Note: the PDK is modified. The flow below ran on ASAP7 with modified .lib files, in which the cells' delays, pin capacitances and power were randomly rescaled. The results are therefore not those of the original ASAP7. The other PDK files (.lef, .gds, wire RC) are unchanged.

### config.mk
export PLATFORM = asap7
export DESIGN_NAME = debounce_pulse_flat
export DESIGN_NICKNAME = d
export VERILOG_FILES = /design/src/rtl/debounce_pulse_if.sv /design/src/rtl/debounce_pulse.sv /design/src/flat_wrapper.sv
export SDC_FILE = /design/constraint.sdc
export NUM_CORES = 1
export LEC_CHECK = 0
export BC_NLDM_LIB_FILES = /design/modified/asap7sc7p5t_AO_RVT_FF_nldm_211120.lib /design/modified/asap7sc7p5t_INVBUF_RVT_FF_nldm_220122.lib /design/modified/asap7sc7p5t_OA_RVT_FF_nldm_211120.lib /design/modified/asap7sc7p5t_SIMPLE_RVT_FF_nldm_211120.lib /design/modified/asap7sc7p5t_SEQ_RVT_FF_nldm_220123.lib
export BUFFER_PORTS_ARGS = -buffer_cell BUFx4_ASAP7_75t_R
export CAP_MARGIN = 25
export CORE_MARGIN = 1.2
export CORE_UTILIZATION = 63
export CORNER = BC
export DETAILED_ROUTE_END_ITERATION = 10
export GPL_TIMING_DRIVEN = 0
export PLACE_DENSITY = 0.95
export SLEW_MARGIN = 20
export SYNTH_ARGS = -nofsm -noshare
export SYNTH_HDL_FRONTEND = slang
export SYNTH_SLANG_ARGS = --single-unit
export TNS_END_PERCENT = 100
### constraint.sdc
# times in ps, capacitances in fF
create_clock -name clk -period 660 [get_ports clk]
set_clock_uncertainty 20 [all_clocks]
set_input_delay 66 -clock clk [delete_from_list [all_inputs] [get_ports clk]]
set_output_delay 66 -clock clk [all_outputs]
set_load 1 [all_outputs]
### src/rtl/debounce_pulse_if.sv
// Conditioned-input bundle: the raw bouncy input and everything the debouncer
// reports back (clean level, edge pulses, busy flag, accepted-edge count).
interface debounce_pulse_if;
  logic       raw_in;
  logic       level;
  logic       rise;
  logic       fall;
  logic       busy;
  logic [7:0] edge_count;

  modport master (
    output raw_in,
    input  level, rise, fall, busy, edge_count
  );

  modport slave (
    input  raw_in,
    output level, rise, fall, busy, edge_count
  );
endinterface

### src/rtl/debounce_pulse.sv
// Two-flop synchroniser plus a four-state qualifier: a new input value must be
// seen for STABLE_CYCLES consecutive samples before level, rise/fall and edge_count move.
module debounce_pulse #(
  parameter int unsigned STABLE_CYCLES = 4,
  parameter int unsigned CNT_W         = 16
) (
  input logic              clk,
  input logic              reset,
  debounce_pulse_if.slave  dp
);

  localparam logic [1:0] LOW    = 2'd0;
  localparam logic [1:0] WAIT_H = 2'd1;
  localparam logic [1:0] HIGH   = 2'd2;
  localparam logic [1:0] WAIT_L = 2'd3;

  localparam logic [CNT_W-1:0] LAST = CNT_W'(STABLE_CYCLES - 1);

  logic             sync1;
  logic             s;
  logic [1:0]       state;
  logic [1:0]       state_nxt;
  logic [CNT_W-1:0] cnt;
  logic [CNT_W-1:0] cnt_nxt;
  logic             qual_rise;
  logic             qual_fall;
  logic             level_q;
  logic             rise_q;
  logic             fall_q;
  logic             busy_q;
  logic [7:0]       edge_count_q;

  always_comb begin
    state_nxt = state;
    cnt_nxt   = cnt;
    qual_rise = 1'b0;
    qual_fall = 1'b0;
    case (state)
      LOW: begin
        if (s) begin
          state_nxt = WAIT_H;
          cnt_nxt   = '0;
        end
      end
      WAIT_H: begin
        // Bounce check takes priority over qualification on the final sample.
        if (!s) begin
          state_nxt = LOW;
          cnt_nxt   = '0;
        end else if (cnt == LAST) begin
          state_nxt = HIGH;
          qual_rise = 1'b1;
        end else begin
          cnt_nxt = cnt + CNT_W'(1);
        end
      end
      HIGH: begin
        if (!s) begin
          state_nxt = WAIT_L;
          cnt_nxt   = '0;
        end
      end
      WAIT_L: begin
        if (s) begin
          state_nxt = HIGH;
          cnt_nxt   = '0;
        end else if (cnt == LAST) begin
          state_nxt = LOW;
          qual_fall = 1'b1;
        end else begin
          cnt_nxt = cnt + CNT_W'(1);
        end
      end
      default: begin
        state_nxt = LOW;
        cnt_nxt   = '0;
      end
    endcase
  end

  always_ff @(posedge clk or posedge reset) begin
    if (reset) begin
      sync1        <= 1'b0;
      s            <= 1'b0;
      state        <= LOW;
      cnt          <= '0;
      level_q      <= 1'b0;
      rise_q       <= 1'b0;
      fall_q       <= 1'b0;
      busy_q       <= 1'b0;
      edge_count_q <= '0;
    end else begin
      sync1   <= dp.raw_in;
      s       <= sync1;
      state   <= state_nxt;
      cnt     <= cnt_nxt;
      rise_q  <= qual_rise;
      fall_q  <= qual_fall;
      busy_q  <= (state_nxt == WAIT_H) || (state_nxt == WAIT_L);
      if (qual_rise) level_q <= 1'b1;
      if (qual_fall) level_q <= 1'b0;
      if (qual_rise || qual_fall) edge_count_q <= edge_count_q + 8'd1;
    end
  end

  assign dp.level      = level_q;
  assign dp.rise       = rise_q;
  assign dp.fall       = fall_q;
  assign dp.busy       = busy_q;
  assign dp.edge_count = edge_count_q;

endmodule

### src/flat_wrapper.sv
// flat-port wrapper written by rule: the top's interface ports become plain ports
module debounce_pulse_flat 
#(
  parameter int unsigned STABLE_CYCLES = 4,
  parameter int unsigned CNT_W         = 16
)
  (clk, reset, dp_raw_in, dp_level, dp_rise, dp_fall, dp_busy, dp_edge_count);
  debounce_pulse_if dp_i ();
  input logic clk;
  input logic reset;
  input wire logic [$bits(dp_i.raw_in)-1:0] dp_raw_in;
  output wire logic [$bits(dp_i.level)-1:0] dp_level;
  output wire logic [$bits(dp_i.rise)-1:0] dp_rise;
  output wire logic [$bits(dp_i.fall)-1:0] dp_fall;
  output wire logic [$bits(dp_i.busy)-1:0] dp_busy;
  output wire logic [$bits(dp_i.edge_count)-1:0] dp_edge_count;
  assign dp_i.raw_in = dp_raw_in;
  assign dp_level = dp_i.level;
  assign dp_rise = dp_i.rise;
  assign dp_fall = dp_i.fall;
  assign dp_busy = dp_i.busy;
  assign dp_edge_count = dp_i.edge_count;
  debounce_pulse #(.STABLE_CYCLES(STABLE_CYCLES), .CNT_W(CNT_W)) u_core (.clk(clk), .reset(reset), .dp(dp_i));
endmodule
### asap7_excerpts/config.mk
# Some lines of asap7/config.mk
# A value set with ?= is a default, which the design's own settings replace.
export DONT_USE_CELLS          = *x1p*_ASAP7* *xp*_ASAP7*
export DONT_USE_CELLS          += SDF* ICG*
export PLACE_DENSITY ?= 0.60
export MIN_ROUTING_LAYER       ?= M2
export MIN_CLK_ROUTING_LAYER   ?= M4
export MAX_ROUTING_LAYER       ?= M7
### asap7_excerpts/tech.lef
# Some lines of asap7/lef/asap7_tech_1x_201209.lef
LAYER M1
  TYPE ROUTING ;
  DIRECTION VERTICAL ;
  PITCH 0.036 ;
  WIDTH 0.018 ;
END M1
LAYER M2
  TYPE ROUTING ;
  DIRECTION HORIZONTAL ;
  WIDTH 0.018 ;
  PITCH 0.045 0.036 ;
END M2
LAYER M3
  TYPE ROUTING ;
  DIRECTION VERTICAL ;
  PITCH 0.036 ;
  WIDTH 0.018 ;
END M3
LAYER M4
  TYPE ROUTING ;
  DIRECTION HORIZONTAL ;
  PITCH 0.048 ;
  WIDTH 0.024 ;
END M4
LAYER M5
  TYPE ROUTING ;
  DIRECTION VERTICAL ;
  PITCH 0.048 ;
  WIDTH 0.024 ;
END M5
LAYER M6
  TYPE ROUTING ;
  DIRECTION HORIZONTAL ;
  PITCH 0.064 ;
  WIDTH 0.032 ;
END M6
LAYER M7
  TYPE ROUTING ;
  DIRECTION VERTICAL ;
  PITCH 0.064 ;
  WIDTH 0.032 ;
  TYPE ROUTING ;
  DIRECTION VERTICAL ;
END M7
# Some lines of asap7/lef/asap7sc7p5t_28_R_1x_220121a.lef
SITE asap7sc7p5t
  CLASS CORE ;
  SIZE 0.054 BY 0.270 ;
END asap7sc7p5t
### asap7_excerpts/setRC.tcl
# Some lines of asap7/setRC.tcl
# kohm/um and fF/um, for estimates until the routed wires are extracted.
set_layer_rc -layer M2 -resistance 4.62311E-02 -capacitance 1.84542E-01
set_layer_rc -layer M3 -resistance 3.63251E-02 -capacitance 1.53955E-01
set_layer_rc -layer M4 -resistance 2.03083E-02 -capacitance 1.89434E-01
set_layer_rc -layer M5 -resistance 1.93005E-02 -capacitance 1.71593E-01
set_layer_rc -layer M6 -resistance 1.18619E-02 -capacitance 1.76146E-01
set_layer_rc -layer M7 -resistance 1.25311E-02 -capacitance 1.47030E-01
set_wire_rc -signal -resistance 3.23151E-02 -capacitance 1.73323E-01
set_wire_rc -clock -resistance 5.13971E-02 -capacitance 1.44549E-01
### asap7_excerpts/modified/cells.lib
/* modified .lib (not the original values) */
/* An excerpt, not the whole library; the values are the modified ones that the flow read. It holds,
   for a selection of cell families, the type with the most instances after synthesis of run 1. It
   also covers part of the worst setup path after layout of run 1. Some of that path's arcs have
   their delay table, with only the index points near the path's slews and loads. Further tables are
   examples, with their first few index points only. Units and nominal conditions, the same in each
   file, are given once. Other cells, attributes and tables are omitted. */
/* /design/modified/asap7sc7p5t_AO_RVT_FF_nldm_211120.lib (modified) */
library (asap7sc7p5t_AO_RVT_FF_nldm_211120) {
  delay_model : table_lookup;
  capacitive_load_unit (1,ff);
  leakage_power_unit : "1pW";
  time_unit : "1ps";
  voltage_unit : "1V";
  nom_voltage : 0.77;
  lu_table_template (delay_template_7x7_x1) {
    variable_1 : input_net_transition;
    variable_2 : total_output_net_capacitance;
  }
  cell (AO21x1_ASAP7_75t_R) {
    area : 0.08748;
    leakage_power () {
      value : 99.2383;
    }
    pin (Y) {
      direction : output;
      function : "(A1 * A2) + (B)";
      timing () {
        related_pin : "A1";
        timing_sense : positive_unate;
        timing_type : combinational;
        cell_rise (delay_template_7x7_x1) {
          index_1 ("5, 10");
          index_2 ("0.72, 1.44, 2.88");
          values ( \
            "13.1669, 15.5959, 19.9466", \
            "14.1044, 16.5374, 20.8823" \
          );
        }
      }
    }
    pin (A1) {
      direction : input;
      capacitance : 0.74401;
      rise_capacitance : 0.74401;
      fall_capacitance : 0.733916;
    }
    pin (A2) {
      direction : input;
      capacitance : 0.761008;
      rise_capacitance : 0.761008;
      fall_capacitance : 0.760801;
    }
    pin (B) {
      direction : input;
      capacitance : 0.761356;
      rise_capacitance : 0.752182;
      fall_capacitance : 0.761356;
    }
  }
}
/* /design/modified/asap7sc7p5t_INVBUF_RVT_FF_nldm_220122.lib (modified) */
library (asap7sc7p5t_INVBUF_RVT_FF_nldm_211120) {
  lu_table_template (delay_template_7x7_x1) {
    variable_1 : input_net_transition;
    variable_2 : total_output_net_capacitance;
  }
  power_lut_template (power_template_7x7_x1) {
    variable_1 : input_transition_time;
    variable_2 : total_output_net_capacitance;
  }
  cell (BUFx3_ASAP7_75t_R) {
    area : 0.08748;
    leakage_power () {
      value : 194.393;
    }
    pin (Y) {
      direction : output;
      function : "A";
    }
    pin (A) {
      direction : input;
      capacitance : 0.936243;
      rise_capacitance : 0.936044;
      fall_capacitance : 0.936243;
    }
  }
  cell (BUFx4_ASAP7_75t_R) {
    area : 0.10206;
    pin (Y) {
      direction : output;
      function : "A";
      timing () {
        related_pin : "A";
        timing_sense : positive_unate;
        timing_type : combinational;
        cell_rise (delay_template_7x7_x1) {
          index_1 ("40, 80");
          index_2 ("2.88, 5.76, 11.52");
          values ( \
            "23.8979, 26.2094, 30.1017", \
            "29.9068, 32.3473, 36.3476" \
          );
        }
      }
    }
    pin (A) {
      direction : input;
      capacitance : 0.785654;
      rise_capacitance : 0.785654;
      fall_capacitance : 0.78501;
    }
  }
  cell (INVx1_ASAP7_75t_R) {
    area : 0.04374;
    leakage_power () {
      value : 61.3185;
    }
    pin (Y) {
      direction : output;
      function : "!A";
      internal_power () {
        related_pin : "A";
        rise_power (power_template_7x7_x1) {
          index_1 ("5, 10");
          index_2 ("0.72, 1.44, 2.88");
          values ( \
            "0.215437, 0.221881, 0.227167", \
            "0.207429, 0.211307, 0.215232" \
          );
        }
      }
    }
    pin (A) {
      direction : input;
      capacitance : 0.676879;
      rise_capacitance : 0.676841;
      fall_capacitance : 0.676879;
    }
  }
  cell (INVx2_ASAP7_75t_R) {
    area : 0.05832;
    pin (Y) {
      direction : output;
      function : "!A";
      timing () {
        related_pin : "A";
        timing_sense : negative_unate;
        timing_type : combinational;
        cell_rise (delay_template_7x7_x1) {
          index_1 ("20, 40, 80, 160");
          index_2 ("5.76, 11.52, 23.04");
          values ( \
            "21.0657, 31.2136, 51.2652", \
            "28.1429, 40.3567, 60.7873", \
            "37.816, 54.3405, 79.0604", \
            "51.3198, 73.6611, 106.828" \
          );
        }
      }
    }
    pin (A) {
      direction : input;
      capacitance : 1.30725;
      rise_capacitance : 1.3063;
      fall_capacitance : 1.30725;
    }
  }
}
/* /design/modified/asap7sc7p5t_OA_RVT_FF_nldm_211120.lib (modified) */
library (asap7sc7p5t_OA_RVT_FF_nldm_211120) {
  lu_table_template (delay_template_7x7_x1) {
    variable_1 : input_net_transition;
    variable_2 : total_output_net_capacitance;
  }
  cell (OAI21x1_ASAP7_75t_R) {
    area : 0.11664;
    leakage_power () {
      value : 95.2376;
    }
    pin (Y) {
      direction : output;
      function : "(!A1 * !A2) + (!B)";
      timing () {
        related_pin : "A1";
        timing_sense : negative_unate;
        timing_type : combinational;
        cell_rise (delay_template_7x7_x1) {
          index_1 ("5, 10");
          index_2 ("0.72, 1.44");
          values ( \
            "6.40424, 8.01363", \
            "7.6688, 9.25294" \
          );
        }
      }
    }
    pin (A1) {
      direction : input;
      capacitance : 1.23921;
      rise_capacitance : 1.23921;
      fall_capacitance : 1.22492;
    }
    pin (A2) {
      direction : input;
      capacitance : 1.07892;
      rise_capacitance : 1.07761;
      fall_capacitance : 1.07892;
    }
    pin (B) {
      direction : input;
      capacitance : 1.37889;
      rise_capacitance : 1.37827;
      fall_capacitance : 1.37889;
    }
  }
}
/* /design/modified/asap7sc7p5t_SIMPLE_RVT_FF_nldm_211120.lib (modified) */
library (asap7sc7p5t_SIMPLE_RVT_FF_nldm_250407) {
  lu_table_template (delay_template_7x7) {
    variable_1 : input_net_transition;
    variable_2 : total_output_net_capacitance;
  }
  power_lut_template (power_template_7x7) {
    variable_1 : input_transition_time;
    variable_2 : total_output_net_capacitance;
  }
  cell (AND5x1_ASAP7_75t_R) {
    area : 0.11664;
    cell_leakage_power : 72.8274;
    leakage_power () {
      value : 72.8274;
    }
    pin (Y) {
      direction : output;
      function : "(A * B * C * D * E)";
      timing () {
        related_pin : "A";
        timing_sense : positive_unate;
        timing_type : combinational;
        cell_rise (delay_template_7x7) {
          index_1 ("5, 10, 20");
          index_2 ("5.76, 11.52, 23.04");
          values ( \
            "28.63, 40.4204, 62.9717", \
            "29.4823, 41.2643, 63.8262", \
            "31.3475, 43.141, 65.6964" \
          );
        }
      }
    }
    pin (A) {
      direction : input;
      capacitance : 0.582754;
      rise_capacitance : 0.580831;
      fall_capacitance : 0.582754;
    }
    pin (B) {
      direction : input;
      capacitance : 0.53667;
      rise_capacitance : 0.53667;
      fall_capacitance : 0.526235;
    }
    pin (C) {
      direction : input;
      capacitance : 0.535215;
      rise_capacitance : 0.535215;
      fall_capacitance : 0.52385;
    }
    pin (D) {
      direction : input;
      capacitance : 0.534883;
      rise_capacitance : 0.534883;
      fall_capacitance : 0.522895;
    }
    pin (E) {
      direction : input;
      capacitance : 0.577217;
      rise_capacitance : 0.577217;
      fall_capacitance : 0.564334;
    }
  }
  cell (NAND2x2_ASAP7_75t_R) {
    area : 0.1458;
    cell_leakage_power : 181.098;
    leakage_power () {
      value : 181.098;
    }
    pin (Y) {
      direction : output;
      function : "(!A) + (!B)";
      timing () {
        related_pin : "A";
        timing_sense : negative_unate;
        timing_type : combinational;
        cell_rise (delay_template_7x7) {
          index_1 ("5, 10");
          index_2 ("1.44, 2.88");
          values ( \
            "9.3197, 11.761", \
            "11.3118, 13.768" \
          );
        }
      }
    }
    pin (A) {
      direction : input;
      capacitance : 2.62386;
      rise_capacitance : 2.62386;
      fall_capacitance : 2.54524;
    }
    pin (B) {
      direction : input;
      capacitance : 2.7772;
      rise_capacitance : 2.77244;
      fall_capacitance : 2.7772;
    }
  }
  cell (NOR2x1_ASAP7_75t_R) {
    area : 0.08748;
    cell_leakage_power : 44.038;
    leakage_power () {
      value : 44.038;
    }
    pin (Y) {
      direction : output;
      function : "(!A * !B)";
      timing () {
        related_pin : "A";
        timing_sense : negative_unate;
        timing_type : combinational;
        cell_rise (delay_template_7x7) {
          index_1 ("5, 10");
          index_2 ("0.72, 1.44, 2.88");
          values ( \
            "7.68816, 9.82867, 14.0152", \
            "9.06912, 11.278, 15.4855" \
          );
        }
      }
    }
    pin (A) {
      direction : input;
      capacitance : 1.31822;
      rise_capacitance : 1.27383;
      fall_capacitance : 1.31822;
    }
    pin (B) {
      direction : input;
      capacitance : 1.33607;
      rise_capacitance : 1.33607;
      fall_capacitance : 1.3337;
    }
  }
  cell (OR3x1_ASAP7_75t_R) {
    area : 0.08748;
    cell_leakage_power : 64.0699;
    leakage_power () {
      value : 64.0699;
    }
    pin (Y) {
      direction : output;
      function : "(A) + (B) + (C)";
      timing () {
        related_pin : "A";
        timing_sense : positive_unate;
        timing_type : combinational;
        cell_rise (delay_template_7x7) {
          index_1 ("5, 10, 20");
          index_2 ("0.72, 1.44, 2.88");
          values ( \
            "7.78871, 9.41156, 12.4533", \
            "8.88592, 10.5108, 13.5584", \
            "10.3846, 12.0329, 15.1222" \
          );
        }
      }
    }
    pin (A) {
      direction : input;
      capacitance : 0.902099;
      rise_capacitance : 0.902099;
      fall_capacitance : 0.900404;
    }
    pin (B) {
      direction : input;
      capacitance : 0.846198;
      rise_capacitance : 0.830015;
      fall_capacitance : 0.846198;
    }
    pin (C) {
      direction : input;
      capacitance : 0.89185;
      rise_capacitance : 0.873765;
      fall_capacitance : 0.89185;
    }
  }
  cell (TIEHIx1_ASAP7_75t_R) {
    area : 0.04374;
    cell_leakage_power : 1.21943;
    leakage_power () {
      value : 1.21943;
    }
    pin (H) {
      direction : output;
      function : "1";
    }
  }
  cell (XNOR2x2_ASAP7_75t_R) {
    area : 0.16038;
    cell_leakage_power : 152.821;
    leakage_power () {
      value : 152.821;
    }
    pin (Y) {
      direction : output;
      function : "(A * B) + (!A * !B)";
      timing () {
        related_pin : "A";
        timing_sense : non_unate;
        timing_type : combinational;
        cell_rise (delay_template_7x7) {
          index_1 ("5, 10, 20");
          index_2 ("1.44, 2.88, 5.76");
          values ( \
            "26.3338, 29.2134, 34.3833", \
            "27.8012, 30.6876, 35.8524", \
            "30.3694, 33.2522, 38.4302" \
          );
        }
      }
      internal_power () {
        related_pin : "B";
        rise_power (power_template_7x7) {
          index_1 ("5, 10");
          index_2 ("1.44, 2.88, 5.76");
          values ( \
            "1.61439, 1.63986, 1.66149", \
            "1.59897, 1.62292, 1.64586" \
          );
        }
      }
    }
    pin (A) {
      direction : input;
      capacitance : 1.55843;
      rise_capacitance : 1.5492;
      fall_capacitance : 1.55843;
    }
    pin (B) {
      direction : input;
      capacitance : 1.46065;
      rise_capacitance : 1.46065;
      fall_capacitance : 1.32223;
    }
  }
}
/* /design/modified/asap7sc7p5t_SEQ_RVT_FF_nldm_220123.lib (modified) */
library (asap7sc7p5t_SEQ_RVT_FF_nldm_220123) {
  lu_table_template (delay_template_7x7) {
    variable_1 : input_net_transition;
    variable_2 : total_output_net_capacitance;
  }
  power_lut_template (passive_power_template_7x1) {
    variable_1 : input_transition_time;
  }
  cell (DFFASRHQNx1_ASAP7_75t_R) {
    area : 0.37908;
    leakage_power () {
      value : 163.977;
    }
    pin (QN) {
      direction : output;
      function : "IQN";
      timing () {
        related_pin : "CLK";
        timing_sense : non_unate;
        timing_type : rising_edge;
        cell_fall (delay_template_7x7) {
          index_1 ("10, 20, 40, 80");
          index_2 ("2.88, 5.76, 11.52");
          values ( \
            "67.6123, 81.0949, 102.844", \
            "71.5387, 85.022, 106.767", \
            "77.3314, 90.8256, 112.584", \
            "85.0479, 98.5359, 120.318" \
          );
        }
      }
    }
    pin (CLK) {
      direction : input;
      capacitance : 0.583656;
      rise_capacitance : 0.583656;
      fall_capacitance : 0.583431;
      internal_power () {
        when : "(!D * !RESETN * !SETN * !QN)";
        rise_power (passive_power_template_7x1) {
          index_1 ("5, 10");
          values ( \
            "0.62217, 0.613168" \
          );
        }
      }
    }
    pin (D) {
      direction : input;
      capacitance : 0.723178;
      rise_capacitance : 0.723178;
      fall_capacitance : 0.719793;
    }
    pin (RESETN) {
      direction : input;
      capacitance : 0.931374;
      rise_capacitance : 0.931374;
      fall_capacitance : 0.928351;
    }
    pin (SETN) {
      direction : input;
      capacitance : 1.35077;
      rise_capacitance : 1.34805;
      fall_capacitance : 1.35077;
    }
    ff (IQN,IQNN) {
      clear : "!SETN";
      clocked_on : "CLK";
      next_state : "!D";
      preset : "!RESETN";
    }
  }
}
Results with the modified .lib:
---- Word level (Yosys, flattened, before mapping) ----
Index checks and enable logic that the tools add are counted.
storage, ports and cells
  output and inout port bits .............. 12
  flip-flop bits (word level) ............. 32
  bits of input ports ..................... 3
  word-level logic and storage cells ...... 44
cells by class
  reduce and logical (&&, ||, !) cells .... 5
  eq/ne operators ......................... 8
  mux-type cells .......................... 20
  add/sub/neg operators ................... 2
operators with widths
  kind                     number
  $mux W16                 5
  $pmux W16 S4             1
  $add A16 B1 Y16 const B  1
  $eq A16 B2 Y1 const B    1
  $mux W2                  6
  $add A8 B1 Y8 const B    1
  $pmux W2 S4              1
  $mux W1                  7
  $eq A2 B2 Y1 const B     3
  $eq A2 B1 Y1 const B     2
  $logic_not A2 Y1         1
  $logic_or A1 B1 Y1       2
  $ne A2 B1 Y1 const B     1
  $ne A2 B2 Y1 const B     1
  $reduce_and A2 Y1        1
  $reduce_bool A2 Y1       1

---- Depth between registers and ports, before layout ----
Gate-level depths: netlist of run 1.
  depth in word-level cells ............... 6
  gate-level depth with buffers ........... 5

---- Least setup slack after synthesis of run 1 ----
No wires, ideal clock.
  kind .................................... reg-to-reg
  start point ............................. register u_core.state[1]
  end point ............................... register u_core.edge_count_q[6], in the netlist u_core.dp.edge_count[6]
  library setup time ...................... 23.2 ps
  data arrival time ....................... 197.1 ps
  path slack .............................. 419.7 ps
  path buffers ............................ 0
  stages on the path, launching flop included .. 5
  data required time ...................... 616.8 ps
  path through ............................ DFFASRHQNx1 XOR2x1 AND5x2 AND5x1 XNOR2x1
on the way
  cells in the longest elaborated chain, start to end .. 3
  elaborated cells on any way between the ends .. 5
  classes of those cells .................. eq/ne: 2; mux: 2; reduce/logical: 1
RTL lines
  element                                              line                   source
  start, declared                                      debounce_pulse.sv:21   logic [1:0] state;
  start signal, assigned                               debounce_pulse.sv:95   state <= state_nxt;
  $eq A2 B1 Y1 / $eq A2 B2 Y1 (equally long branches)  debounce_pulse.sv:38   case (state)
  $mux W1                                              debounce_pulse.sv:38
  $logic_or A1 B1 Y1 (*)                               debounce_pulse.sv:102  if (qual_rise || qual_fall) edge_count_q <= edge_count_q + 8'd1;
  end signal, assigned                                 debounce_pulse.sv:102
  end, declared                                        debounce_pulse.sv:31   logic [7:0] edge_count_q;
Every way passes the cells marked *; elsewhere a longest branch is shown, timed or not.
A chain may end at the register's enable or synchronous reset.

---- The excerpt's cells in the synthesized netlist of run 1 ----
cells by type
  cell type                      number  area (um^2)
  DFFASRHQNx1                    31      11.751
  INVx1                          24      1.050
  OAI21x1                        8       0.933
  XNOR2x2                        7       1.123
  AND5x1                         7       0.816
  OR3x1                          7       0.612
  NOR2x1                         6       0.525
  AO21x1                         5       0.437
  BUFx3                          3       0.262
  NAND2x2                        2       0.292
  INVx2                          1       0.058
  TIEHIx1                        1       0.044
  types not in the excerpt (22)  61      7.305
  total                          163     25.209

---- Worst setup path after layout of run 1, arc by arc ----
Extracted parasitics: loads include the wires, and delays are computed at the effective capacitance, not at the whole load.
launch
  kind .................................... reg-to-output
  clock arrival at the launching flip-flop .. 33.7 ps
arcs
  cell type    timing arc  edge in and out  input wire delay (ps)  input slew (ps)  fanout  load (fF)  arc delay (ps)
  DFFASRHQNx1  CLK->QN     rise->fall       0.0                    22.0             5       6.03       86.5
  INVx2        A->Y        fall->rise       0.1                    59.8             8       9.46       41.5
  BUFx4        A->Y        rise->rise       0.5                    57.9             1       1.22       25.2
end of the path
  data arrival time ....................... 187.7 ps
  data required time ...................... 574.0 ps
  path slack .............................. 386.3 ps

Results with the modified .lib:
==> results of run 1 <==
[cell usage in the layout, fill, tap and decap left out, drive strengths merged]
master,count
OR3,7
DFFASRHQN,31
AND2,6
OA21,5
NOR2,6
TIEHI,31
AO32,2
OA211,1
INV,26
BUF,25
AO22,2
NAND3,1
OA31,1
AOI211,3
XNOR2,11
OAI21,8
AND4,9
AND5,8
AO21,5
OR4,4
OR2,4
XOR2,1
AND3,4
AOI21,4
OR5,2
OAI22,3
NAND2,4
AO221,1
[power groups by stage]
| stage | Combinational [mW] | Clock (mW) | Sequential (mW) |
|---|---|---|---|
| 2_1_floorplan | 0.0777 | 0 | 0.113 |
| 3_3_place_gp | 0.0908 | 0 | 0.113 |
| 3_5_place_dp | 0.0924 | 0 | 0.113 |
| 4_1_cts | 0.0929 | 0.0567 | 0.111 |
| 5_1_grt | 0.0967 | 0.0587 | 0.111 |
| 6_report | 0.0936 | 0.0568 | 0.111 |
[Yosys cell counts (2+ instances only)]
master        n
NOR2x1        6
AOI21x1       4
OR3x1         7
BUFx3         3
OR2x2         4
AND5x1        7
AND4x2        2
OAI21x1       8
DFFASRHQNx1  31
XNOR2x2       7
OR4x1         4
AND4x1        7
AND2x2        6
NAND2x2       2
XNOR2x1       4
AO21x1        5
OR5x1         2
AO32x1        2
AO22x1        2
OA21x2        5
INVx1        24
OAI22x1       3
AOI211x1      3
AND3x1        4
NAND2x1       2
[critical path: stages (launching register included)]
cell	delay (ps)
DFFASRHQNx1	86
INVx2	41
BUFx4	25
[worst max-delay path by stage]
stage / end / slack (ps) / depth (start not counted)
2_1_floorplan: u_core.dp.edge_count[6] / 420 / 4
3_5_place_dp: u_core.cnt[15] / 410 / 5
4_1_cts: dp_busy / 386 / 2
6_report: dp_busy / 386 / 2
3_3_place_gp: u_core.cnt[6] / 412 / 5
5_1_grt: dp_busy / 380 / 2
[logic make-up (layout without fill, tap and decap cells)]
logic type | after synthesis | after routing | share of synthesized area (%)
other | 1 | 31 | 0.1735
AO/OA/AOI/OAI | 35 | 35 | 17.00
flip-flops | 31 | 31 | 46.62
buffers and inverters | 29 | 51 | 5.726
XOR/XNOR | 12 | 12 | 7.924
AND/OR/NAND/NOR | 55 | 55 | 22.56
[cell type report]
class                           instances  area [um^2]  area share, %
Buffer                                  4       0.3353          1.117
Clock buffer                            7       0.6853          2.283
Clock inverter                          1      0.08748         0.2914
Inverter                               25        1.123          3.740
Multi-Input combinational cell        102        11.97          39.87
Sequential cell                        31        11.75          39.15
Tap cell                               44        1.283          4.274
Tie cell                               31        1.356          4.517
Timing Repair Buffer                   14        1.429          4.760
[stage by stage]
stage	instances	worst slack, ps	area [um^2]	hold WS (ps)	utilization (%)
finish	259	386.3	30.02	5.538	80.68
detailed placement	251	409.6	29.25	25.92	78.61
floorplan	193	419.7	26.52	24.61	-
global route	259	380.1	30.02	3.067	80.68
global placement	251	412.4	29.23	26.27	78.57
CTS	259	386.3	30.02	5.140	80.68
[routing by layer]
layer / global-route usage, % / up-vias / share of wire (%)
M1: - / 639 / -
M2: 14.65 / 967 / 32
M3: 17.04 / 110 / 56
M4: 2.183 / 18 / 8.9
M5: 1.662 / 0 / 2.5
M6: 0 / 0 / 0
M7: 0 / - / 0
[registers in the layout (all words and copies together) (netlist names)]
name	count
u_core.cnt	16
u_core.dp.edge_count	8
u_core.dp.fall	1
u_core.dp.level	1
u_core.dp.rise	1
u_core.s	1
u_core.state	2
u_core.sync1	1
==> metrics.txt, run 1 <==
status completed; Hold/Removal Path Class input pin to flip-flop; Top Ports 15; reg2reg setup slack 402 ps; Post-Syn Area 25.21 um^2; Die X 8.725 um; Rel. slew slack 54.85%; worst hold path depth 1; CTS tree done; Syn Inst Count 163; Hold Buf Count CTS 0; Min-Delay Startpoint dp_raw_in; Crit. End Element output port; count of final setup violators 0; Final ANT Viol Nets 0; worst skew pair latency 34 ps; #FFs+latches synth 31; largest net degree at the start of global routing 32; vias in the first global route 1596; sequential power share 42.4%; first-pass GRT wire length 733 um; Crit Reg-Reg Endpoint u_core.cnt[15]; Die ar. 76.13 um^2; Final HPWL DP 329 um; Comb pwr share 35.8%; CTS root buffer BUFx2; Most used DFF post-synth DFFASRHQNx1; die height 8.725 um; ranking of synthesized cells by area DFFASRHQNx1 (47%), XNOR2x2 (4.5%), INVx1 (4.2%), OAI21x1 (3.7%), AND5x1 (3.2%); PnR Total Power 261.2 uW; Area Growth Syn to Fin 19.09%; crit-path max FO 8; Residual DRC 0; Worst-Margin Slew 144.5 ps; Post-Syn Area per Cell 0.1547 um^2; number of antenna diodes 0; Pleak 15.97 nW; Routed WL per cell 1.695 um; max-cap violations 0; Tot GR Track Use 7.385%; Clk pwr share 21.7%; Sink Count 31; layout cell share with drive strength beyond 1 26.51%; RSZ-0062 raised after global routing false; crit share post-route 41.47%; power per cell area 8699 nW/um^2; Required @ worst endpoint 574 ps; Int Power 167.7 uW; Via density 6.695; Synth top area share 46.62%; Yosys top cell by area DFFASRHQNx1; max-slew violation count 0; routed wl M3 246 um; final WL 439 um; CTS Buf Count 5; Max VDD drop 3.529 mV; fillers 148; Hold Vio Cnt, Final 0; Warnings, synthesis 1; post-route setup TNS 0 ps; Fmax achieved 3654 MHz; DR vias 1734; Critical path origin u_core.state[0]; P_sw 93.39 uW; Setup Buffers After CTS 0; Seq/Total Area, Yosys 46.62%; Hold Crit Endpoint u_core.sync1; Final Net Count 217; post_cts resized 0; remaining global-route overflow 0; M2 wire length 141 um; Post-synth ARST share 100.0%; DR WL M4 39 um; min cycle time layout 273.7 ps; Setup crit start kind flip-flop; drt initial violations 35; DRT Pass-1 Iters 3; worst r2r path cells 5; Core ar. 37.21 um^2; row cnt 22; Net Sw Frac 35.76%; CTS clock-pin slew for the worst setup and hold paths 22 ps; clk buf depth 2; Cell variety after synth 34; Worst Path Arrival 188 ps; port bufs 14; crit path kind flip-flop to output port; initial core utilization 67.75%; gpl congestion 0.4733; htree depth 2; worst reg2reg startpoint u_core.state[1]
Note: power is estimated with default switching activity, not from simulation.
==> run 2: changes to the inputs <==
--- a/config.mk
+++ b/config.mk
@@ -9,11 +9,11 @@
 export BUFFER_PORTS_ARGS = -buffer_cell BUFx4_ASAP7_75t_R
 export CAP_MARGIN = 25
 export CORE_MARGIN = 1.2
-export CORE_UTILIZATION = 63
+export CORE_UTILIZATION = 54
 export CORNER = BC
 export DETAILED_ROUTE_END_ITERATION = 10
 export GPL_TIMING_DRIVEN = 0
-export PLACE_DENSITY = 0.95
+export PLACE_DENSITY = 0.89
 export SLEW_MARGIN = 20
 export SYNTH_ARGS = -nofsm -noshare
 export SYNTH_HDL_FRONTEND = slang
==> constraint.sdc (replaced) <==
# times in ps, capacitances in fF
create_clock -name clk -period 240 [get_ports clk]
set_clock_uncertainty 20 [all_clocks]
set_input_delay 24 -clock clk [delete_from_list [all_inputs] [get_ports clk]]
set_output_delay 24 -clock clk [all_outputs]
set_load 1 [all_outputs]
Results with the modified .lib:
==> run 2 against run 1 <==
Effect of this change: cell count is 7.7% higher; critical path type is now flip-flop to flip-flop; highest routed layer unchanged; flip-flop and latch count did not move; count of clock-buffer cells in the layout is the same.
==> metrics.txt, run 2 (synthesis gave the netlist of run 1 again) <==
status completed; Final Net Count 233; DRT Pass-1 Iters 4; layout cell share with drive strength beyond 1 32.03%; Most flops, register u_core.cnt; worst reg2reg startpoint u_core.s; max reg flops 16; crit-path max FO 5; Non-Filler Instances 279; power per cell area 23760 nW/um^2; min cycle time layout 238.6 ps; max-slew violation count 0; Top Ports 15; area of the multi-input gates 11.96 um^2; largest net degree at the start of global routing 32; most frequent cells in the layout DFFASRHQNx1 (31), TIEHIx1 (31), INVx1 (23); Worst-Margin Slew 146.8 ps; CTS tree done; worst r2r path cells 4; Final ANT Viol Nets 0; Required @ worst endpoint 236 ps; drt initial violations 10; RSZ-0062 raised after global routing false; Hold/Removal Path Class input pin to asynchronous set/reset pin; Die ar. 85.23 um^2; fillers 199; DR vias 1833; Area Growth Syn to Fin 24.75%; crit path kind flip-flop to flip-flop; htree depth 2; worst skew pair latency 35 ps; Max VDD drop 7.008 mV; Setup crit start kind flip-flop; count of final setup violators 0; Die X 9.232 um; first-pass GRT wire length 834 um; CTS clock-pin slew for the worst setup and hold paths 22 ps; Final HPWL DP 321.5 um; row cnt 24; Rel. slew slack 54.12%; final WL 485 um; number of antenna diodes 0; Hold Vio Cnt, Final 0; placed insts 255; Residual DRC 0; Worst Path Arrival 234 ps; DP Worst Slack -12.84 ps; max-cap violations 0; crit share post-route 99.41%; die height 9.232 um; CTS Buf Count 5; gpl congestion 0.4857; reg2reg setup slack 1 ps; initial core utilization 57.63%; Crit Reg-Reg Endpoint u_core.dp.edge_count[6]; port bufs 14; clk buf depth 2; Pleak 18.21 nW; vias in the first global route 1702; Core ar. 43.74 um^2; Sink Count 31; area occupied by registers 11.75 um^2; Via density 6.570; Routed WL per cell 1.738 um; Crit. End Element flip-flop; CTS root buffer BUFx2; remaining global-route overflow 0; Tot GR Track Use 7.594%; final setup margin 1.425 ps; Fmax achieved 4192 MHz
## run 2: changes by cell type in the layout (fill, tap and decap cells not counted), sizes merged
cell / delta
BUF: +16
## run 2: power breakdown
part	switching (mW)	leakage, nW	total [mW]	internal, mW
Combinational	0.172	14.6	0.306	0.134
Sequential	0.0124	2.73	0.285	0.272
Clock	0.0804	0.868	0.157	0.0763
Total	0.264	18.2	0.747	0.483
## run 2: timing repair
item	4_1_cts	5_1_grt
gates resized for setup	0	1
hold buffers	5	0
setup endpoints to repair	19	6
hold endpoints to repair	32	0
setup buffers	10	1
## run 2: per-stage QoR
stage	cell area, um^2	hold WS [ps]	setup TNS [ps]	power, mW	util [%]
floorplan	26.52	-9.961	-0.3113	0.5232	-
global placement	29.35	4.350	-53.79	0.5652	67.10
detailed placement	29.36	4.370	-94.11	0.5692	67.13
CTS	31.38	3.753	0	0.7428	71.73
global route	31.45	3.006	0	0.7662	71.90
finish	31.45	2.940	0	0.7473	71.90
## run 2: layout make-up
| cell class | count | share of cell area (%) |
|---|---|---|
| well taps | 48 | 4.451 |
| multi-input cells | 102 | 38.02 |
| repair buffers | 30 | 8.762 |
| flip-flops and latches | 31 | 37.37 |
| plain buffers | 4 | 1.066 |
| clock inverters | 1 | 0.2782 |
| clock buffers | 7 | 2.179 |
| inverters | 25 | 3.570 |
| tie cells | 31 | 4.312 |
## run 2: critical path, stage by stage, from the launching register on
cell and delay, ps:
DFFASRHQNx1 72, XOR2x2 51, AND5x2 26, AND5x1 26
XNOR2x1 22
## run 2: routing by layer
layer  wire, um  vias up  GRT usage [%]
M7            0        -              0
M2          162     1014          16.77
M6            0        0              0
M4           47       21          2.504
M1            -      673              -
M5           12        0          2.111
M3          263      125          15.45
## run 2: how the worst max path moves through the flow
stage / cells after the start / slack (ps) / to / start
2_1_floorplan: 4 / -0.3 / u_core.dp.edge_count[6] / u_core.state[1]
3_3_place_gp: 5 / -10 / u_core.cnt[6] / u_core.state[1]
3_5_place_dp: 5 / -13 / u_core.cnt[6] / u_core.state[1]
4_1_cts: 5 / 5 / u_core.cnt[13] / u_core.cnt[1]
5_1_grt: 4 / 0.5 / u_core.dp.edge_count[7] / u_core.cnt[9]
6_report: 4 / 1 / u_core.dp.edge_count[6] / u_core.s
==> run 3: changes to the inputs <==
--- a/config.mk
+++ b/config.mk
@@ -8,7 +8,6 @@
 export BC_NLDM_LIB_FILES = /design/modified/asap7sc7p5t_AO_RVT_FF_nldm_211120.lib /design/modified/asap7sc7p5t_INVBUF_RVT_FF_nldm_220122.lib /design/modified/asap7sc7p5t_OA_RVT_FF_nldm_211120.lib /design/modified/asap7sc7p5t_SIMPLE_RVT_FF_nldm_211120.lib /design/modified/asap7sc7p5t_SEQ_RVT_FF_nldm_220123.lib
 export BUFFER_PORTS_ARGS = -buffer_cell BUFx4_ASAP7_75t_R
 export CAP_MARGIN = 25
-export CORE_MARGIN = 1.2
 export CORE_UTILIZATION = 54
 export CORNER = BC
 export DETAILED_ROUTE_END_ITERATION = 10
Results with the modified .lib:
==> run 3 against run 2 <==
Effect of this change: worst hold slack lost 3.1 ps; fmax grew 1.7%; clock power is essentially flat; critical path depth is the same; register-to-register slack gained 4 ps; the flow now finishes with violations (negative hold slack); non-clock buffer count is the same; sequential share of layout area shrank 0.086 points; setup slack gained 3.9 ps; final area grew 0.23%; largest power group unchanged; count of clock-buffer cells in the layout is the same.
==> metrics.txt, run 3 (synthesis gave the netlist of run 1 again) <==
status complete, but fails checks; failing checks negative hold slack; Final Net Count 233; placed insts 257; DRT Pass-1 Iters 4; Top Ports 15; max-slew violation count 0; CP max-delay cell DFFASRHQNx1; Pleak 18.07 nW; count of final setup violators 0; CTS Buf Count 5; Most flops, register u_core.cnt; Routed WL per cell 1.598 um; Non-Filler Instances 281; min cycle time layout 234.7 ps; Setup crit start kind flip-flop; Hold/Removal Path Class input pin to asynchronous set/reset pin; Sink Count 31; CTS root buffer BUFx2; CTS tree done; initial core utilization 54.89%; gpl congestion 0.5249; number of antenna diodes 0; die height 8.832 um; Die ar. 78.00 um^2; most frequent cells in the layout DFFASRHQNx1 (31), TIEHIx1 (31), INVx1 (23); fillers 222; crit path kind flip-flop to flip-flop; htree depth 2; Final ANT Viol Nets 0; delay-heaviest family, CP simple AND/OR/NAND/NOR gates; PnR Total Power 746.1 uW; first-pass GRT wire length 766 um; final WL 449 um; hold_ws -0.1610 ps; port bufs 14; max-cap violations 0; Fmax achieved 4261 MHz; largest net degree at the start of global routing 32; Final Util 68.63%; Final HPWL DP 304.6 um; clk buf depth 2; slowest stage delay, CP 84 ps; Worst Path Arrival 231 ps; Buf+Inv Stages, Crit Path 0; power per cell area 23670 nW/um^2; Area Growth Syn to Fin 25.04%; Hold Vio Cnt, Final 4; remaining global-route overflow 0; layout cell share with drive strength beyond 1 31.60%; crit-path max FO 10; drt initial violations 53; crit share post-route 97.78%; max reg flops 16; Via density 6.573; Rel. slew slack 54.30%; Crit. End Element flip-flop; row cnt 25; CP cell instances AND4x1 > AND5x1 > AND5x1 > XNOR2x1; vias in the first global route 1647; Die X 8.832 um; Residual DRC 0; Tot GR Track Use 7.838%; DR vias 1847; Required @ worst endpoint 236 ps; Core ar. 45.93 um^2; CP dominant cell by count AND5x1; Max VDD drop 5.469 mV; post-route setup TNS 0 ps; RSZ-0062 raised after global routing false; Worst-Margin Slew 146.2 ps; CTS clock-pin slew for the worst setup and hold paths 22 ps; worst skew pair latency 35 ps
-- run 3: layer usage --
layer	global-route usage, %	routed length [um]	up-vias
M1	-	-	673
M5	2.846	17	0
M6	0	0	0
M2	16.94	151	1013
M4	2.716	47	21
M7	0	0	-
M3	15.76	232	140
-- run 3: worst min-delay path, delay by kind of cell --
family / cells / cell delay (ps)
buf+inv: 3 / 76
-- run 3: power by group --
group          total, mW  switching (mW)  internal (mW)
registers          0.287          0.0147          0.272
clock network      0.158          0.0819         0.0763
logic              0.301           0.167          0.133
-- run 3: stage by stage --
step / instance area, um^2 / setup slack, ps
finish: 31.52 / 5.328
global route: 31.52 / 1.095
detailed placement: 29.42 / -11.14
floorplan: 26.52 / -0.3113
global placement: 29.41 / -9.643
CTS: 31.35 / 5.121
-- run 3: worst paths after layout --
check	from	end	slack [ps]	cells past startpoint
min in group clk	dp_raw_in	u_core.sync1	6	5
min	reset	u_core.s	-0.2	3
min reg2reg	u_core.sync1	u_core.s	27	1
max in group asynchronous	reset	u_core.cnt[11]	166	3
max	u_core.cnt[9]	u_core.dp.edge_count[6]	5	4
max reg2reg	u_core.cnt[9]	u_core.dp.edge_count[6]	5	4
-- run 3: cell type report --
type	count	area [um^2]	area share, %
well taps	50	1.458	4.625
repair buffers	30	2.756	8.742
clock inverters	1	0.08748	0.2775
multi-input cells	102	11.97	37.97
flip-flops and latches	31	11.75	37.28
clock buffers	7	0.6853	2.174
tie cells	31	1.356	4.302
inverters	25	1.123	3.562
plain buffers	4	0.3353	1.064
-- run 3: timing repair --
item / CTS / global route
endpoints found under the setup margin: 17 / 4
resized for setup: 0 / 0
hold buffers: 5 / 0
setup buffers: 9 / 2
endpoints found under the hold margin: 32 / 0
